## src/rtl/fft_8p_stream_sched.sv

```systemverilog
// Streaming scheduler for the 8-point FFT: frame handshake, phase-driven stage enables, output token tracking.
// Optional: define FFT8_BITREV_IDX_EN to emit out_idx in bit-reversed (frequency bin) order.
module fft_8p_stream_sched #(
   parameter int unsigned LATENCY = 11,
   parameter int unsigned CNT_W   = 16
) (
   input  logic             clk,
   input  logic             reset,
   input  logic             cfg_enable,
   input  logic             in_valid,
   output logic             in_ready,
   output logic             en_s2p,
   output logic             en_bf1_1,
   output logic             en_bf1_2,
   output logic             en_bf1_3,
   output logic             en_bf1_4,
   output logic             en_bf2_1,
   output logic             en_bf2_2,
   output logic             en_bf3,
   output logic             out_valid,
   output logic [2:0]       out_idx,
   output logic             out_last,
   output logic [CNT_W-1:0] frame_cnt,
   output logic             busy,
   output logic             err_gap
);

   typedef enum logic [1:0] {IDLE, STREAM, DRAIN} state_t;

   state_t                  state_q, state_d;
   logic [2:0]              ph_q, ph_d;
   logic [4:0]              drain_q, drain_d;
   logic [LATENCY-1:0]      tv_q, tv_d;
   logic [LATENCY-1:0][2:0] tp_q, tp_d;
   logic                    err_q, err_d;
   logic [CNT_W-1:0]        cnt_q, cnt_d;

   logic       accept;
   logic       gap;
   logic [2:0] tap_pos;

   always_ff @(posedge clk) begin
      if (reset) begin
         state_q <= IDLE;
         ph_q    <= '0;
         drain_q <= '0;
         tv_q    <= '0;
         tp_q    <= '0;
         err_q   <= 1'b0;
         cnt_q   <= '0;
      end else begin
         state_q <= state_d;
         ph_q    <= ph_d;
         drain_q <= drain_d;
         tv_q    <= tv_d;
         tp_q    <= tp_d;
         err_q   <= err_d;
         cnt_q   <= cnt_d;
      end
   end

   always_comb begin
      state_d = state_q;
      ph_d    = ph_q;
      drain_d = drain_q;
      tv_d    = {tv_q[LATENCY-2:0], accept};
      tp_d    = {tp_q[LATENCY-2:0], ph_q};
      err_d   = err_q | gap;
      cnt_d   = cnt_q;
      if (out_last) cnt_d = cnt_q + CNT_W'(1);
      // An aborted frame has exactly ph tokens in flight, in the youngest slots.
      for (int unsigned i = 0; i < 7; i++) begin
         if (gap && (i < 32'(ph_q))) tv_d[i+1] = 1'b0;
      end
      unique case (state_q)
         IDLE: begin
            ph_d = '0;
            if (accept) begin
               state_d = STREAM;
               ph_d    = 3'd1;
            end
         end
         STREAM: begin
            ph_d = ph_q + 3'd1;
            if (gap || (ph_q == 3'd0 && !accept)) begin
               state_d = DRAIN;
               drain_d = 5'(LATENCY - 1);
            end
         end
         DRAIN: begin
            ph_d = ph_q + 3'd1;
            if (accept) begin
               state_d = STREAM;
            end else if (drain_q <= 5'd1) begin
               state_d = IDLE;
               ph_d    = '0;
               drain_d = '0;
            end else begin
               drain_d = drain_q - 5'd1;
            end
         end
         default: state_d = IDLE;
      endcase
   end

   always_comb begin
      in_ready = 1'b0;
      en_bf1_1 = 1'b0;
      en_bf1_2 = 1'b0;
      en_bf1_3 = 1'b0;
      en_bf1_4 = 1'b0;
      en_bf2_1 = 1'b0;
      en_bf2_2 = 1'b0;
      en_bf3   = 1'b0;
      if (!reset) begin
         unique case (state_q)
            IDLE:    in_ready = cfg_enable;
            STREAM:  in_ready = (ph_q != 3'd0) ? 1'b1 : cfg_enable;
            DRAIN:   in_ready = (ph_q == 3'd0) ? cfg_enable : 1'b0;
            default: in_ready = 1'b0;
         endcase
         if (state_q != IDLE) begin
            unique case (ph_q)
               3'd1: en_bf1_4 = 1'b1;
               3'd2: en_bf2_2 = 1'b1;
               3'd3: begin
                  en_bf1_1 = 1'b1;
                  en_bf3   = 1'b1;
               end
               3'd5: en_bf1_2 = 1'b1;
               3'd6: en_bf2_1 = 1'b1;
               3'd7: en_bf1_3 = 1'b1;
               default: ;
            endcase
         end
      end
      accept    = in_valid & in_ready;
      en_s2p    = accept;
      gap       = !reset && state_q == STREAM && ph_q != 3'd0 && !in_valid;
      tap_pos   = tp_q[LATENCY-1];
      out_valid = !reset & tv_q[LATENCY-1];
      out_last  = out_valid & (tap_pos == 3'd7);
`ifdef FFT8_BITREV_IDX_EN
      out_idx   = out_valid ? {tap_pos[0], tap_pos[1], tap_pos[2]} : 3'd0;
`else
      out_idx   = out_valid ? tap_pos : 3'd0;
`endif
      busy      = !reset & ((state_q != IDLE) | (|tv_q));
      err_gap   = err_q;
      frame_cnt = cnt_q;
   end

endmodule

```

## config.mk

```make
export PLATFORM = ihp-sg13g2
export DESIGN_NAME = fft_8p_stream_sched
export DESIGN_NICKNAME = d
export VERILOG_FILES = /design/src/rtl/fft_8p_stream_sched.sv
export SDC_FILE = /design/constraint.sdc
export NUM_CORES = 1
export LEC_CHECK = 0
export ABC_CLOCK_PERIOD_IN_PS = 1500
export BUFFER_PORTS_ARGS = -buffer_cell sg13g2_buf_2
export CAP_MARGIN = 40
export CORE_ASPECT_RATIO = 0.7
export CORE_MARGIN = 25
export CORE_UTILIZATION = 45
export DETAILED_ROUTE_END_ITERATION = 6
export PLACE_DENSITY_LB_ADDON = 0.3
export SYNTH_ARGS = -nofsm -noshare
export SYNTH_HDL_FRONTEND = slang
export SYNTH_SLANG_ARGS = --single-unit
```

## constraint.sdc

```tcl
create_clock -name clk -period 1.5 [get_ports clk]
set_input_delay 0.15 -clock clk [delete_from_list [all_inputs] [get_ports clk]]
set_output_delay 0.15 -clock clk [all_outputs]
set_load 0.05 [all_outputs]
```

# Word-level counts from Yosys, hierarchy flattened
# Index checks and enable logic that the tools add are counted.
[classes]
addsub = 3
div = 0
n_bitwise = 6
muxes = 36
magnitude_cmp = 8
n_eq_ne = 13
multipliers = 0
n_shift = 0
n_reduce_logical = 31
[ops]
columns = ["cell", "n"]
rows = [
  ["1-bit two-way mux", 22],
  ["16-bit by 1-bit adder with 16-bit output (second input constant)", 1],
  ["5-bit two-way mux", 3],
  ["2-bit OR reduction", 7],
  ["3-bit == test (second input constant)", 4],
  ["1-bit logical AND", 11],
  ["11-bit OR reduction", 1],
  ["5-bit one-hot mux with 2 select lines", 1],
  ["3-bit less-than comparator (first input constant)", 3],
  ["3-bit two-way mux", 3],
  ["3-bit one-hot mux with 3 select lines", 1],
  ["2-bit two-way mux", 4],
  ["3-bit by 2-bit == test with 1-bit output (second input constant)", 2],
  ["1-bit by 3-bit less-than comparator with 1-bit output (first input constant)", 2],
  ["2-bit by 3-bit less-than comparator with 1-bit output (first input constant)", 2],
  ["2-bit inequality test (second input constant)", 3],
  ["2-bit one-hot mux with 3 select lines", 1],
  ["3-bit AND reduction", 2],
  ["3-bit nonzero test", 2],
  ["5-bit by 1-bit <= comparator with 1-bit output (second input constant)", 1],
  ["5-bit by 1-bit subtractor with 5-bit output (second input constant)", 1],
  ["1-bit AND", 4],
  ["2-bit nonzero test", 2],
  ["3-bit by 1-bit adder with 3-bit output (second input constant)", 1],
  ["10 further kinds", 13],
]
[word_totals]
output_inout_bits = 32
n_memories = 0
latchBits = 0
mem_bits_rw = 0
input_bits = 4
reg_bits = 71
wordCells = 121
rom_bits = 0

# Logic depth before layout (Yosys ltp)
# Gate-level depths: netlist of run 1.
[logic_depth]
ltp_word = 10
depth_mapped = 7
depth_no_buf = 5

# Least setup slack after synthesis of run 1
# No wires, ideal clock.
[synth_timing]
kind = "register -> output"
from = "reg state_q[0]"
to = "out en_bf3"
required_ps = 1350
t_arrival_ps = 1381
stages_incl_launch_ff = 6
setup_slack_ps = -31
path_cell_list = "dfrbpq_1 > buf_1 > nor2_1 > nand2b_1 > nor3_1 > buf_1"
[synth_between]
elab_chain_len = 3
[synth_lines]
columns = ["item", "line_no", "text"]
rows = [
  ["from (decl)", "30", "state_t state_q, state_d;"],
  ["from (signal assigned)", "52", "state_q <= state_d;"],
  ["2-bit nonzero test", "122", "if (state_q != IDLE) begin"],
  ["1-bit two-way mux (2 in series)", "-", ""],
  ["to (decl)", "19", "output logic en_bf3,"],
]
# No other way between the ends.

# Worst setup path in the final report of run 1
[layout_timing]
from = "reg ph_q[2]"
to = "out en_s2p"
[layout_between]
elab_chain_len = 5
[layout_lines]
columns = ["item", "line_no", "text"]
rows = [
  ["from (decl)", "31", "logic [2:0] ph_q, ph_d;"],
  ["from (signal assigned)", "53", "ph_q <= ph_d;"],
  ["3-bit logical NOT / 3-bit nonzero test (equally long branches)", "119, 118", ""],
  ["1-bit two-way mux, on equally long branches", "119, 118", ""],
  ["1-bit one-hot mux with 3 select lines (*)", "116", "unique case (state_q)"],
  ["1-bit two-way mux (*)", "115", "if (!reset) begin"],
  ["1-bit AND (*)", "137", "accept = in_valid & in_ready;"],
  ["to (decl)", "12", "output logic en_s2p,"],
]
# Mark *: on every way between the ends. The rest lies on a longest branch, timed or not.

==> flow_summary_export.csv, run 1 <==
group,metric,value,unit
layout,final_util,0.5761,
worst_setup_path,arrival,1.22,ns
worst_setup_path,path_buf_inv,1,
yosys,synth_compound_area_frac,0.04817,
layout,syn_to_final_growth,24.57,%
routing,drc,0,
worst_setup_path,cp.required,1.35,ns
clocking,clock_sinks,71,
yosys,yosys_warnings,1,
yosys,yosysUniqueCellTypes,26,
worst_setup_path,crit_path_end_kind,"output port",
routing,via_count,2167,
placement,port_buffers,35,
floorplanning,die_x,182.6,um
power,power.density,595.2,nW/um^2
clocking,insertion_delay,0.33,ns
yosys,synth_seq_area_share,0.6281,
grt,grt_pass1_vias,2246,
clocking,clk_pin_slew,0.03,ns
min_path,holdPathStages,2,
run_status,violations,"max-fanout violations",
worst_setup_path,start_kind,"flip-flop",
layout,fin_cells,429,
flow_run,cap_violations,0,
grt,antenna_found_initial,0,
yosys,syn_avg_cell_area,19.03,sq um
sta,hold_violations,0,
power,power.total,4106,uW
layout,fin_nets,426,
routing,drt_iter0_markers,111,
grt,grt_usage,0.04829,
sta,tightest_slew,0.3442,ns
floorplanning,die_area,26080,sq um
routing,via_per_inst,5.051,
clocking,cts_made_buffers,17,
layout,regArea,3482,sq um
sta,rsz0062_at_grt,"no",
clocking,cts_tree,"built",
layout,drive_gt1_frac,0.1352,
worst_setup_path,path_cells,"or3_1 > a21oi_1 > or2_1 > a21oi_2 > buf_8",
placement,hpwl,6688,um
worst_setup_path,crit_fanout,7,
sta,finalCritPeriodShare,0.9144,
yosys,synthMuxAreaShare,0,
worst_setup_path,reg2reg_slack,0.13,ns
routing,postRouteAntennaNets,0,
sta,worst_slack,0.1283,ns
sta,final-setup-viol-count,0,
worst_setup_path,slowest_stage,"dfrbpq_2",
yosys,synth_cells,291,
sta,skew,0.002356,ns
placement,pre_cts_ws,0.1895,ns
worst_setup_path,crit_cells,5,
sta,fmax,729.0,MHz
grt,grt_max_degree,17,
clocking,clockRootBuffer,"buf_4",
sta,report.final.slew_viol_count,0,
floorplanning,start_util,0.4624,
sta,period_needed,1.372,ns
power,power_leakage,0.3468,uW
layout,n_fill_cell,664,
worst_setup_path,cpLargestDelayFamily,"simple AND/OR/NAND/NOR gates",
floorplanning,pin_count,36,
routing,wl_per_cell,20.38,um
yosys,ys_ff_latch,71,
floorplanning,taps,0,
min_path,hp-class,"in2reg",
run_status,status,"finished, violations left",
grt,grt_overflow,0,
sta,drv_fanout,1,
power,ir_worst_vdd,3598,uV
sta,fin_setup_tns,0,ns
floorplanning,fp.coreArea,11980,sq um
layout,multi_input_area,1903,sq um
yosys,syn_area,5538,sq um
worst_setup_path,critPathKind,"reg2out",
worst_setup_path,r2r_cells,7,
placement,dpl.cell_count,402,
yosys,synth-xor-area-share,0.04456,
clocking,cts_max_path_buffers,2,
worst_setup_path,slowest_delay,0.22,ns
routing,drt_pass1_iterations,5,
layout,antenna_cells,0,
routing,routed_wl,8741,um
placement,place.gp.congestion,0.5448,
clocking,cts_htree_levels,4,
floorplanning,die_y,142.8,um
grt,grt_pass1_wl,13820,um
sta,max_slew_margin,0.8627,
floorplanning,num_rows,24,
yosys,synth_comb_area_leader,"simple AND/OR/NAND/NOR gates",
yosys,synth-simple-area-share,0.2477,
==> state kept, by name, summed over array words and instances (netlist names) <==
| signal | flops |
|---|---|
| ph_q | 3 |
| tp_d | 30 |
| err_gap | 1 |
| tap_pos | 3 |
| frame_cnt | 16 |
| tv_q | 11 |
| drain_q | 5 |
| state_q | 2 |
==> Yosys cell counts <==
master | n | area share
tiehi | 1 | 0.0013
nor4_2 | 1 | 0.0039
a221oi_1 | 1 | 0.0026
or2_1 | 5 | 0.0082
xnor2_1 | 6 | 0.016
nor4_1 | 6 | 0.012
nor2b_1 | 38 | 0.062
buf_8 | 1 | 0.0043
nand3b_1 | 3 | 0.0069
xor2_1 | 11 | 0.029
nand4_1 | 8 | 0.016
and2_1 | 8 | 0.013
nand2_1 | 20 | 0.026
and4_1 | 3 | 0.0079
or3_1 | 4 | 0.0092
and3_1 | 3 | 0.0069
dfrbpq_1 | 71 | 0.63
inv_1 | 9 | 0.0088
a21oi_1 | 17 | 0.028
nor2_1 | 29 | 0.038
o21ai_1 | 8 | 0.013
buf_1 | 13 | 0.017
nor3_1 | 11 | 0.018
nand3_1 | 7 | 0.011
nand2b_1 | 5 | 0.0082
a21o_1 | 2 | 0.0046
==> cell usage in the layout (no fill, tap or decap), drive strengths merged, types with 5 or more instances in the layout <==
master  netlist  final
buf          14     72
nor3         11     11
nand4         8      8
xnor2         6      6
nor4          7      7
xor2         11     11
tiehi         1     71
inv           9     18
o21ai         8      8
a21oi        17     17
dfrbpq       71     71
nor2b        38     38
and2          8      8
nand2        20     20
nand3         7      7
nor2         29     29
or2           5      5
nand2b        5      5
==> worst paths after layout <==
path / start / endpoint
max: ph_q[2]$_SDFFE_PP0P_ / en_s2p
min: in_valid / state_q[1]$_SDFFE_PP0P_
max reg2reg: ph_q[2]$_SDFFE_PP0P_ / drain_q[3]$_SDFFE_PP0P_
min reg2reg: tp_d[8]$_SDFF_PP0_ / tp_d[11]$_SDFF_PP0_
==> power breakdown <==
part | switching, uW | internal (uW)
Combinational | 114 | 59.6
Sequential | 9.99 | 2590
Clock | 513 | 821
Total | 636 | 3470
==> cells by family (layout without fill, tap and decap cells) <==
family | count (synthesis) | in the layout
buffers and inverters | 23 | 91
DFF | 71 | 71
AOI/OAI and AO/OA | 28 | 28
and+or+nand+nor | 151 | 151
other | 1 | 71
xor gates and xnor gates | 17 | 17
==> through the flow <==
stage	instance area (sq um)	hold slack [ns]
floorplan	6053	0.2365
global placement	6398	0.2473
detailed placement	6398	0.2487
CTS	6891	0.007687
global route	6898	0.01382
finish	6898	0.01743
==> worst reg2reg max path, delay by kind of cell, from the launching register on <==
| kind | cells | stage delay (ns) |
|---|---|---|
| flops | 1 | 0.22 |
| simple gates | 3 | 0.59 |
| compound gates | 2 | 0.17 |
| buf+inv | 2 | 0.27 |
==> timing repair <==
action,4_1_cts,5_1_grt
hold buffers,1,0
endpoints found under the hold margin,1,0
resized for setup,6,2
setup buffers,1,0
endpoints found under the setup margin,2,2
pin swaps,1,0
==> layout make-up <==
class | instances | share of cell area
clock inverter | 9 | 0.007102
tie | 71 | 0.07470
multi-input combinational | 196 | 0.2759
clock buffer | 17 | 0.05681
sequential | 71 | 0.5047
inverter | 9 | 0.007102
timing repair buffer | 56 | 0.07365
==> routing by layer <==
layer	part of all wire	wire [um]	global-route usage	vias up
Metal1	-	-	-	1224
Metal2	0.48	4182	0.1045	929
Metal5	0	0	0	-
Metal4	0.011	93	0	0
Metal3	0.51	4465	0.08999	14
Power figures use the tool's default switching activity.
==> run 2, diff against run 1 <==
--- a/config.mk
+++ b/config.mk
@@ -7,12 +7,11 @@
 export LEC_CHECK = 0
 export ABC_CLOCK_PERIOD_IN_PS = 1500
 export BUFFER_PORTS_ARGS = -buffer_cell sg13g2_buf_2
-export CAP_MARGIN = 40
 export CORE_ASPECT_RATIO = 0.7
 export CORE_MARGIN = 25
-export CORE_UTILIZATION = 45
+export CORE_UTILIZATION = 56
 export DETAILED_ROUTE_END_ITERATION = 6
-export PLACE_DENSITY_LB_ADDON = 0.3
+export PLACE_DENSITY = 0.8
 export SYNTH_ARGS = -nofsm -noshare
 export SYNTH_HDL_FRONTEND = slang
 export SYNTH_SLANG_ARGS = --single-unit
==> flow_summary_export.csv, run 2 (synthesis results as in run 1) <==
group,metric,value,unit
worst_setup_path,cp_common_cell,"a21oi_1",
sta,drv_fanout,1,
placement,pre_cts_ws,0.1323,ns
worst_setup_path,path_cells,"or3_2 > a21oi_1 > or2_1 > a21oi_1 > buf_4",
routing,wl_per_cell,20.79,um
clocking,insertion_delay,0.33,ns
floorplanning,die_y,133.2,um
floorplanning,num_rows,21,
worst_setup_path,path_buf_inv,1,
worst_setup_path,slowest_stage,"dfrbpq_1",
sta,rsz0062_at_grt,"no",
min_path,hp-class,"in2reg",
power,seqPwrFrac,0.634,
routing,via_count,2232,
worst_setup_path,cp.required,1.35,ns
clocking,cts_made_buffers,17,
routing,postRouteAntennaNets,0,
grt,grt_overflow,0,
layout,syn_to_final_growth,24.51,%
grt,grt_usage,0.05816,
placement,hpwl,6754,um
clocking,cts_htree_levels,4,
worst_setup_path,critPathLaunch,"ph_q[2]$_SDFFE_PP0P_",
floorplanning,fp.coreArea,9373,sq um
grt,antenna_found_initial,0,
sta,worst_slack,0.1021,ns
sta,fmax,715.3,MHz
placement,port_buffers,35,
floorplanning,die_x,168.9,um
power,clock_power_share,0.325,
worst_setup_path,critPathKind,"reg2out",
routing,via_per_inst,5.179,
clocking,clockRootBuffer,"buf_4",
worst_setup_path,arrival,1.25,ns
sta,final-setup-viol-count,0,
layout,fin_cells,431,
sta,period_needed,1.398,ns
clocking,cts_max_path_buffers,2,
clocking,clk_pin_slew,0.03,ns
grt,grt_max_degree,17,
routing,drc,0,
floorplanning,start_util,0.5908,
floorplanning,taps,0,
sta,skew,0.004429,ns
routing,drt_iter0_markers,160,
power,switching_share,0.1550,
sta,fin_setup_tns,0,ns
clocking,cts_tree,"built",
layout,drive_gt1_frac,0.1323,
floorplanning,pin_count,36,
clocking,clock_sinks,71,
worst_setup_path,crit_fanout,7,
routing,routed_wl,8959,um
power,ir_worst_vdd,5834,uV
grt,grt_pass1_vias,2317,
run_status,violations,"max-fanout violations",
layout,antenna_cells,0,
power,power.total,4103,uW
placement,dpl.cell_count,401,
layout,mostFrequentLayoutCells,"71 x tiehi, 70 x dfrbpq_1, 38 x nor2b_1",
power,power_frac_comb,0.042,
sta,hold_violations,0,
power,p_sw,636.1,uW
floorplanning,die_area,22490,sq um
sta,finalCritPeriodShare,0.9320,
routing,drt_pass1_iterations,4,
run_status,status,"finished, violations left",
power,power_leakage,0.1904,uW
min_path,min_from,"cfg_enable",
power,power.density,595.1,nW/um^2
sta,tightest_slew,0.4172,ns
worst_setup_path,start_kind,"flip-flop",
power,power.internal,3467,uW
sta,max_slew_margin,0.8336,
worst_setup_path,worstReg2RegStart,"ph_q[2]$_SDFFE_PP0P_",
worst_setup_path,crit_path_end_kind,"output port",
layout,fin_nets,428,
sta,holdWs,0.1161,ns
worst_setup_path,slowest_delay,0.26,ns
flow_run,cap_violations,0,
sta,report.final.slew_viol_count,0,
grt,grt_pass1_wl,14510,um
layout,largest_reg_flops,30,
placement,place.gp.congestion,0.4814,
layout,final_common_cell,"tiehi",
worst_setup_path,cpLargestDelayFamily,"simple AND/OR/NAND/NOR gates",
run 2: tightest hold or removal path, cell delays in order:
cell	delay (ns)
buf_2	0.08
nand2_1	0.08
nand2_1	0.05
a221oi_1	0.06
run 2: repair_timing:
item / 4_1_cts / 5_1_grt
setup endpoints to repair: 0 / 2
hold endpoints to repair: 2 / 0
gates resized for setup: 0 / 4
hold buffers: 2 / 0
setup buffers: 0 / 2
run 2: final timing paths:
| kind | slack, ns | cells past startpoint | to |
|---|---|---|---|
| setup / recovery | 0.10 | 5 | en_s2p |
| hold / removal | 0.12 | 4 | state_q[1]$_SDFFE_PP0P_ |
| setup reg to reg | 0.12 | 6 | drain_q[3]$_SDFFE_PP0P_ |
| hold reg to reg | 0.26 | 1 | tp_d[12]$_SDFF_PP0_ |
run 2: area by class of cell:
type	instances	area, sq um
Clock buffer	17	391.9
Sequential cell	71	3480
Multi-Input combinational cell	196	1901
Inverter	9	48.99
Timing Repair Buffer	58	508.0
Clock inverter	9	48.99
Tie cell	71	515.3
Fill cell	422	2478
run 2: power by group through the flow:
| stage | Sequential (uW) | Combinational (uW) | Clock, uW |
|---|---|---|---|
| final | 2600 | 171 | 1330 |
| after global routing | 2600 | 192 | 1450 |
| after CTS | 2600 | 162 | 1360 |
| after detailed placement | 2630 | 158 | 0 |
| after global placement | 2620 | 153 | 0 |
| after floorplan | 2620 | 126 | 0 |
run 2: per-stage QoR:
step           utilization  area, sq um
3_3_place_gp        0.6818         6390
3_5_place_dp        0.6818         6390
2_1_floorplan            -         6053
4_1_cts             0.7323         6864
6_report            0.7356         6895
5_1_grt             0.7356         6895
run 2: layer usage:
| metal | track usage | vias to the layer above | wire length, um |
|---|---|---|---|
| Metal3 | 0.08890 | 36 | 3710 |
| Metal5 | 0 | - | 0 |
| Metal2 | 0.1501 | 968 | 5080 |
| Metal4 | 0.001007 | 0 | 168 |
| Metal1 | - | 1228 | - |
==> run 3, diff against run 2 <==
--- a/config.mk
+++ b/config.mk
@@ -12,6 +12,7 @@
 export CORE_UTILIZATION = 56
 export DETAILED_ROUTE_END_ITERATION = 6
 export PLACE_DENSITY = 0.8
+export RECOVER_POWER = 100
 export SYNTH_ARGS = -nofsm -noshare
 export SYNTH_HDL_FRONTEND = slang
 export SYNTH_SLANG_ARGS = --single-unit
==> flow_summary_export.csv, run 3 (synthesis results as in run 1) <==
group,metric,value,unit
power,seqPwrFrac,0.634,
worst_setup_path,crit_path_end_kind,"output port",
clocking,clk_pin_slew,0.03,ns
worst_setup_path,slowest_stage,"dfrbpq_1",
placement,hpwl,6754,um
clocking,insertion_delay,0.33,ns
clocking,cts_made_buffers,17,
run_status,status,"finished, violations left",
flow_run,cap_violations,0,
placement,dpl.cell_count,401,
sta,fin_setup_tns,0,ns
layout,mostFrequentLayoutCells,"71 x tiehi, 70 x dfrbpq_1, 48 x buf_1",
floorplanning,die_area,22490,sq um
layout,fin_cells,431,
layout,multi_input_area,1894,sq um
floorplanning,start_util,0.5908,
layout,n_fill_cell,440,
layout,largest_reg_flops,30,
worst_setup_path,arrival,1.24,ns
power,p_sw,634.5,uW
floorplanning,taps,0,
power,power_leakage,0.1899,uW
min_path,hp-class,"in2reg",
layout,antenna_cells,0,
clocking,clockRootBuffer,"buf_4",
sta,tightest_slew,0.4204,ns
clocking,cts_htree_levels,4,
grt,grt_pass1_wl,14510,um
routing,drc,0,
layout,drive_gt1_frac,0.06729,
routing,via_count,2221,
layout,regArea,3480,sq um
worst_setup_path,start_kind,"flip-flop",
power,power_frac_comb,0.042,
placement,place.gp.congestion,0.4814,
grt,antenna_found_initial,0,
routing,via_per_inst,5.153,
sta,report.final.slew_viol_count,0,
floorplanning,die_y,133.2,um
sta,max_slew_margin,0.8323,
sta,worst_slack,0.1142,ns
power,switching_share,0.1547,
power,power.total,4101,uW
min_path,min_from,"cfg_enable",
worst_setup_path,crit_fanout,7,
layout,syn_to_final_growth,23.49,%
routing,routed_wl,8962,um
clocking,cts_max_path_buffers,2,
grt,grt_usage,0.05816,
power,power.density,599.7,nW/um^2
layout,design_area,6838,sq um
floorplanning,pin_count,36,
run_status,violations,"max-fanout violations",
sta,hold_violations,0,
placement,pre_cts_ws,0.1323,ns
sta,skew,0.004314,ns
layout,final_common_cell,"tiehi",
worst_setup_path,critPathKind,"reg2out",
sta,period_needed,1.386,ns
placement,port_buffers,35,
grt,grt_overflow,0,
sta,rsz0062_at_grt,"no",
floorplanning,num_rows,21,
worst_setup_path,path_cells,"or3_2 > a21oi_1 > or2_1 > a21oi_1 > buf_4",
sta,final-setup-viol-count,0,
sta,drv_fanout,1,
clocking,cts_tree,"built",
grt,grt_max_degree,17,
floorplanning,die_x,168.9,um
worst_setup_path,worstReg2RegStart,"ph_q[2]$_SDFFE_PP0P_",
floorplanning,fp.coreArea,9373,sq um
layout,fin_nets,428,
worst_setup_path,slowest_delay,0.25,ns
worst_setup_path,cp_common_cell,"a21oi_1",
sta,fmax,721.6,MHz
routing,postRouteAntennaNets,0,
power,clock_power_share,0.324,
grt,grt_pass1_vias,2317,
sta,finalCritPeriodShare,0.9238,
routing,wl_per_cell,20.79,um
routing,drt_iter0_markers,139,
routing,drt_pass1_iterations,4,
power,ir_worst_vdd,5883,uV
worst_setup_path,cp.required,1.35,ns
clocking,clock_sinks,71,
placement,placed_area,6390,sq um
worst_setup_path,critPathLaunch,"ph_q[2]$_SDFFE_PP0P_",
power,power.internal,3466,uW
## run 3: changes by cell type in the layout (fill, tap and decap cells not counted)
cell    delta
nor3_2     -1
buf_2     -27
nor3_1     +1
buf_1     +27
## run 3: worst paths after layout
check / end / slack, ns / cells after the start
hold / removal: state_q[1]$_SDFFE_PP0P_ / 0.11 / 4
hold reg to reg: tp_d[12]$_SDFF_PP0_ / 0.26 / 1
setup reg to reg: drain_q[3]$_SDFFE_PP0P_ / 0.14 / 6
setup / recovery: en_s2p / 0.11 / 5
## run 3: critical path, delay by kind of cell, from the launching register on
family / cells / cell delay (ns)
and+or+nand+nor: 2 / 0.31
AOI/OAI and AO/OA: 2 / 0.18
DFF: 1 / 0.25
buffers and inverters: 1 / 0.16
## run 3: repair_timing
action | 4_1_cts | 5_1_grt
hold buffers | 2 | 0
setup buffers | 0 | 2
resized for setup | 0 | 4
hold endpoints to repair | 2 | 0
setup endpoints to repair | 0 | 2
## run 3: power groups by stage
stage,registers (uW),logic [uW],clock network [uW]
floorplan,2620,126,0
CTS,2600,162,1360
global placement,2620,153,0
finish,2600,171,1330
detailed placement,2630,158,0
global route,2600,191,1450
## run 3: area by class of cell
type                            instances  area share
Inverter                                9    0.007164
Tie cell                               71     0.07535
Timing Repair Buffer                   58     0.06713
Multi-Input combinational cell        196      0.2770
Sequential cell                        71      0.5089
Clock buffer                           17     0.05731
Clock inverter                          9    0.007164
## run 3: through the flow
stage	hold slack [ns]	utilization
finish	0.1138	0.7296
global route	0.1038	0.7296
CTS	0.09332	0.7323
global placement	0.2471	0.6818
detailed placement	0.2507	0.6818
floorplan	0.2365	-
## run 3: routing by layer
layer	GRT usage	part of all wire	wire [um]
Metal3	0.08890	0.42	3723
Metal4	0.001007	0.019	174
Metal5	0	0	0
Metal2	0.1501	0.57	5065
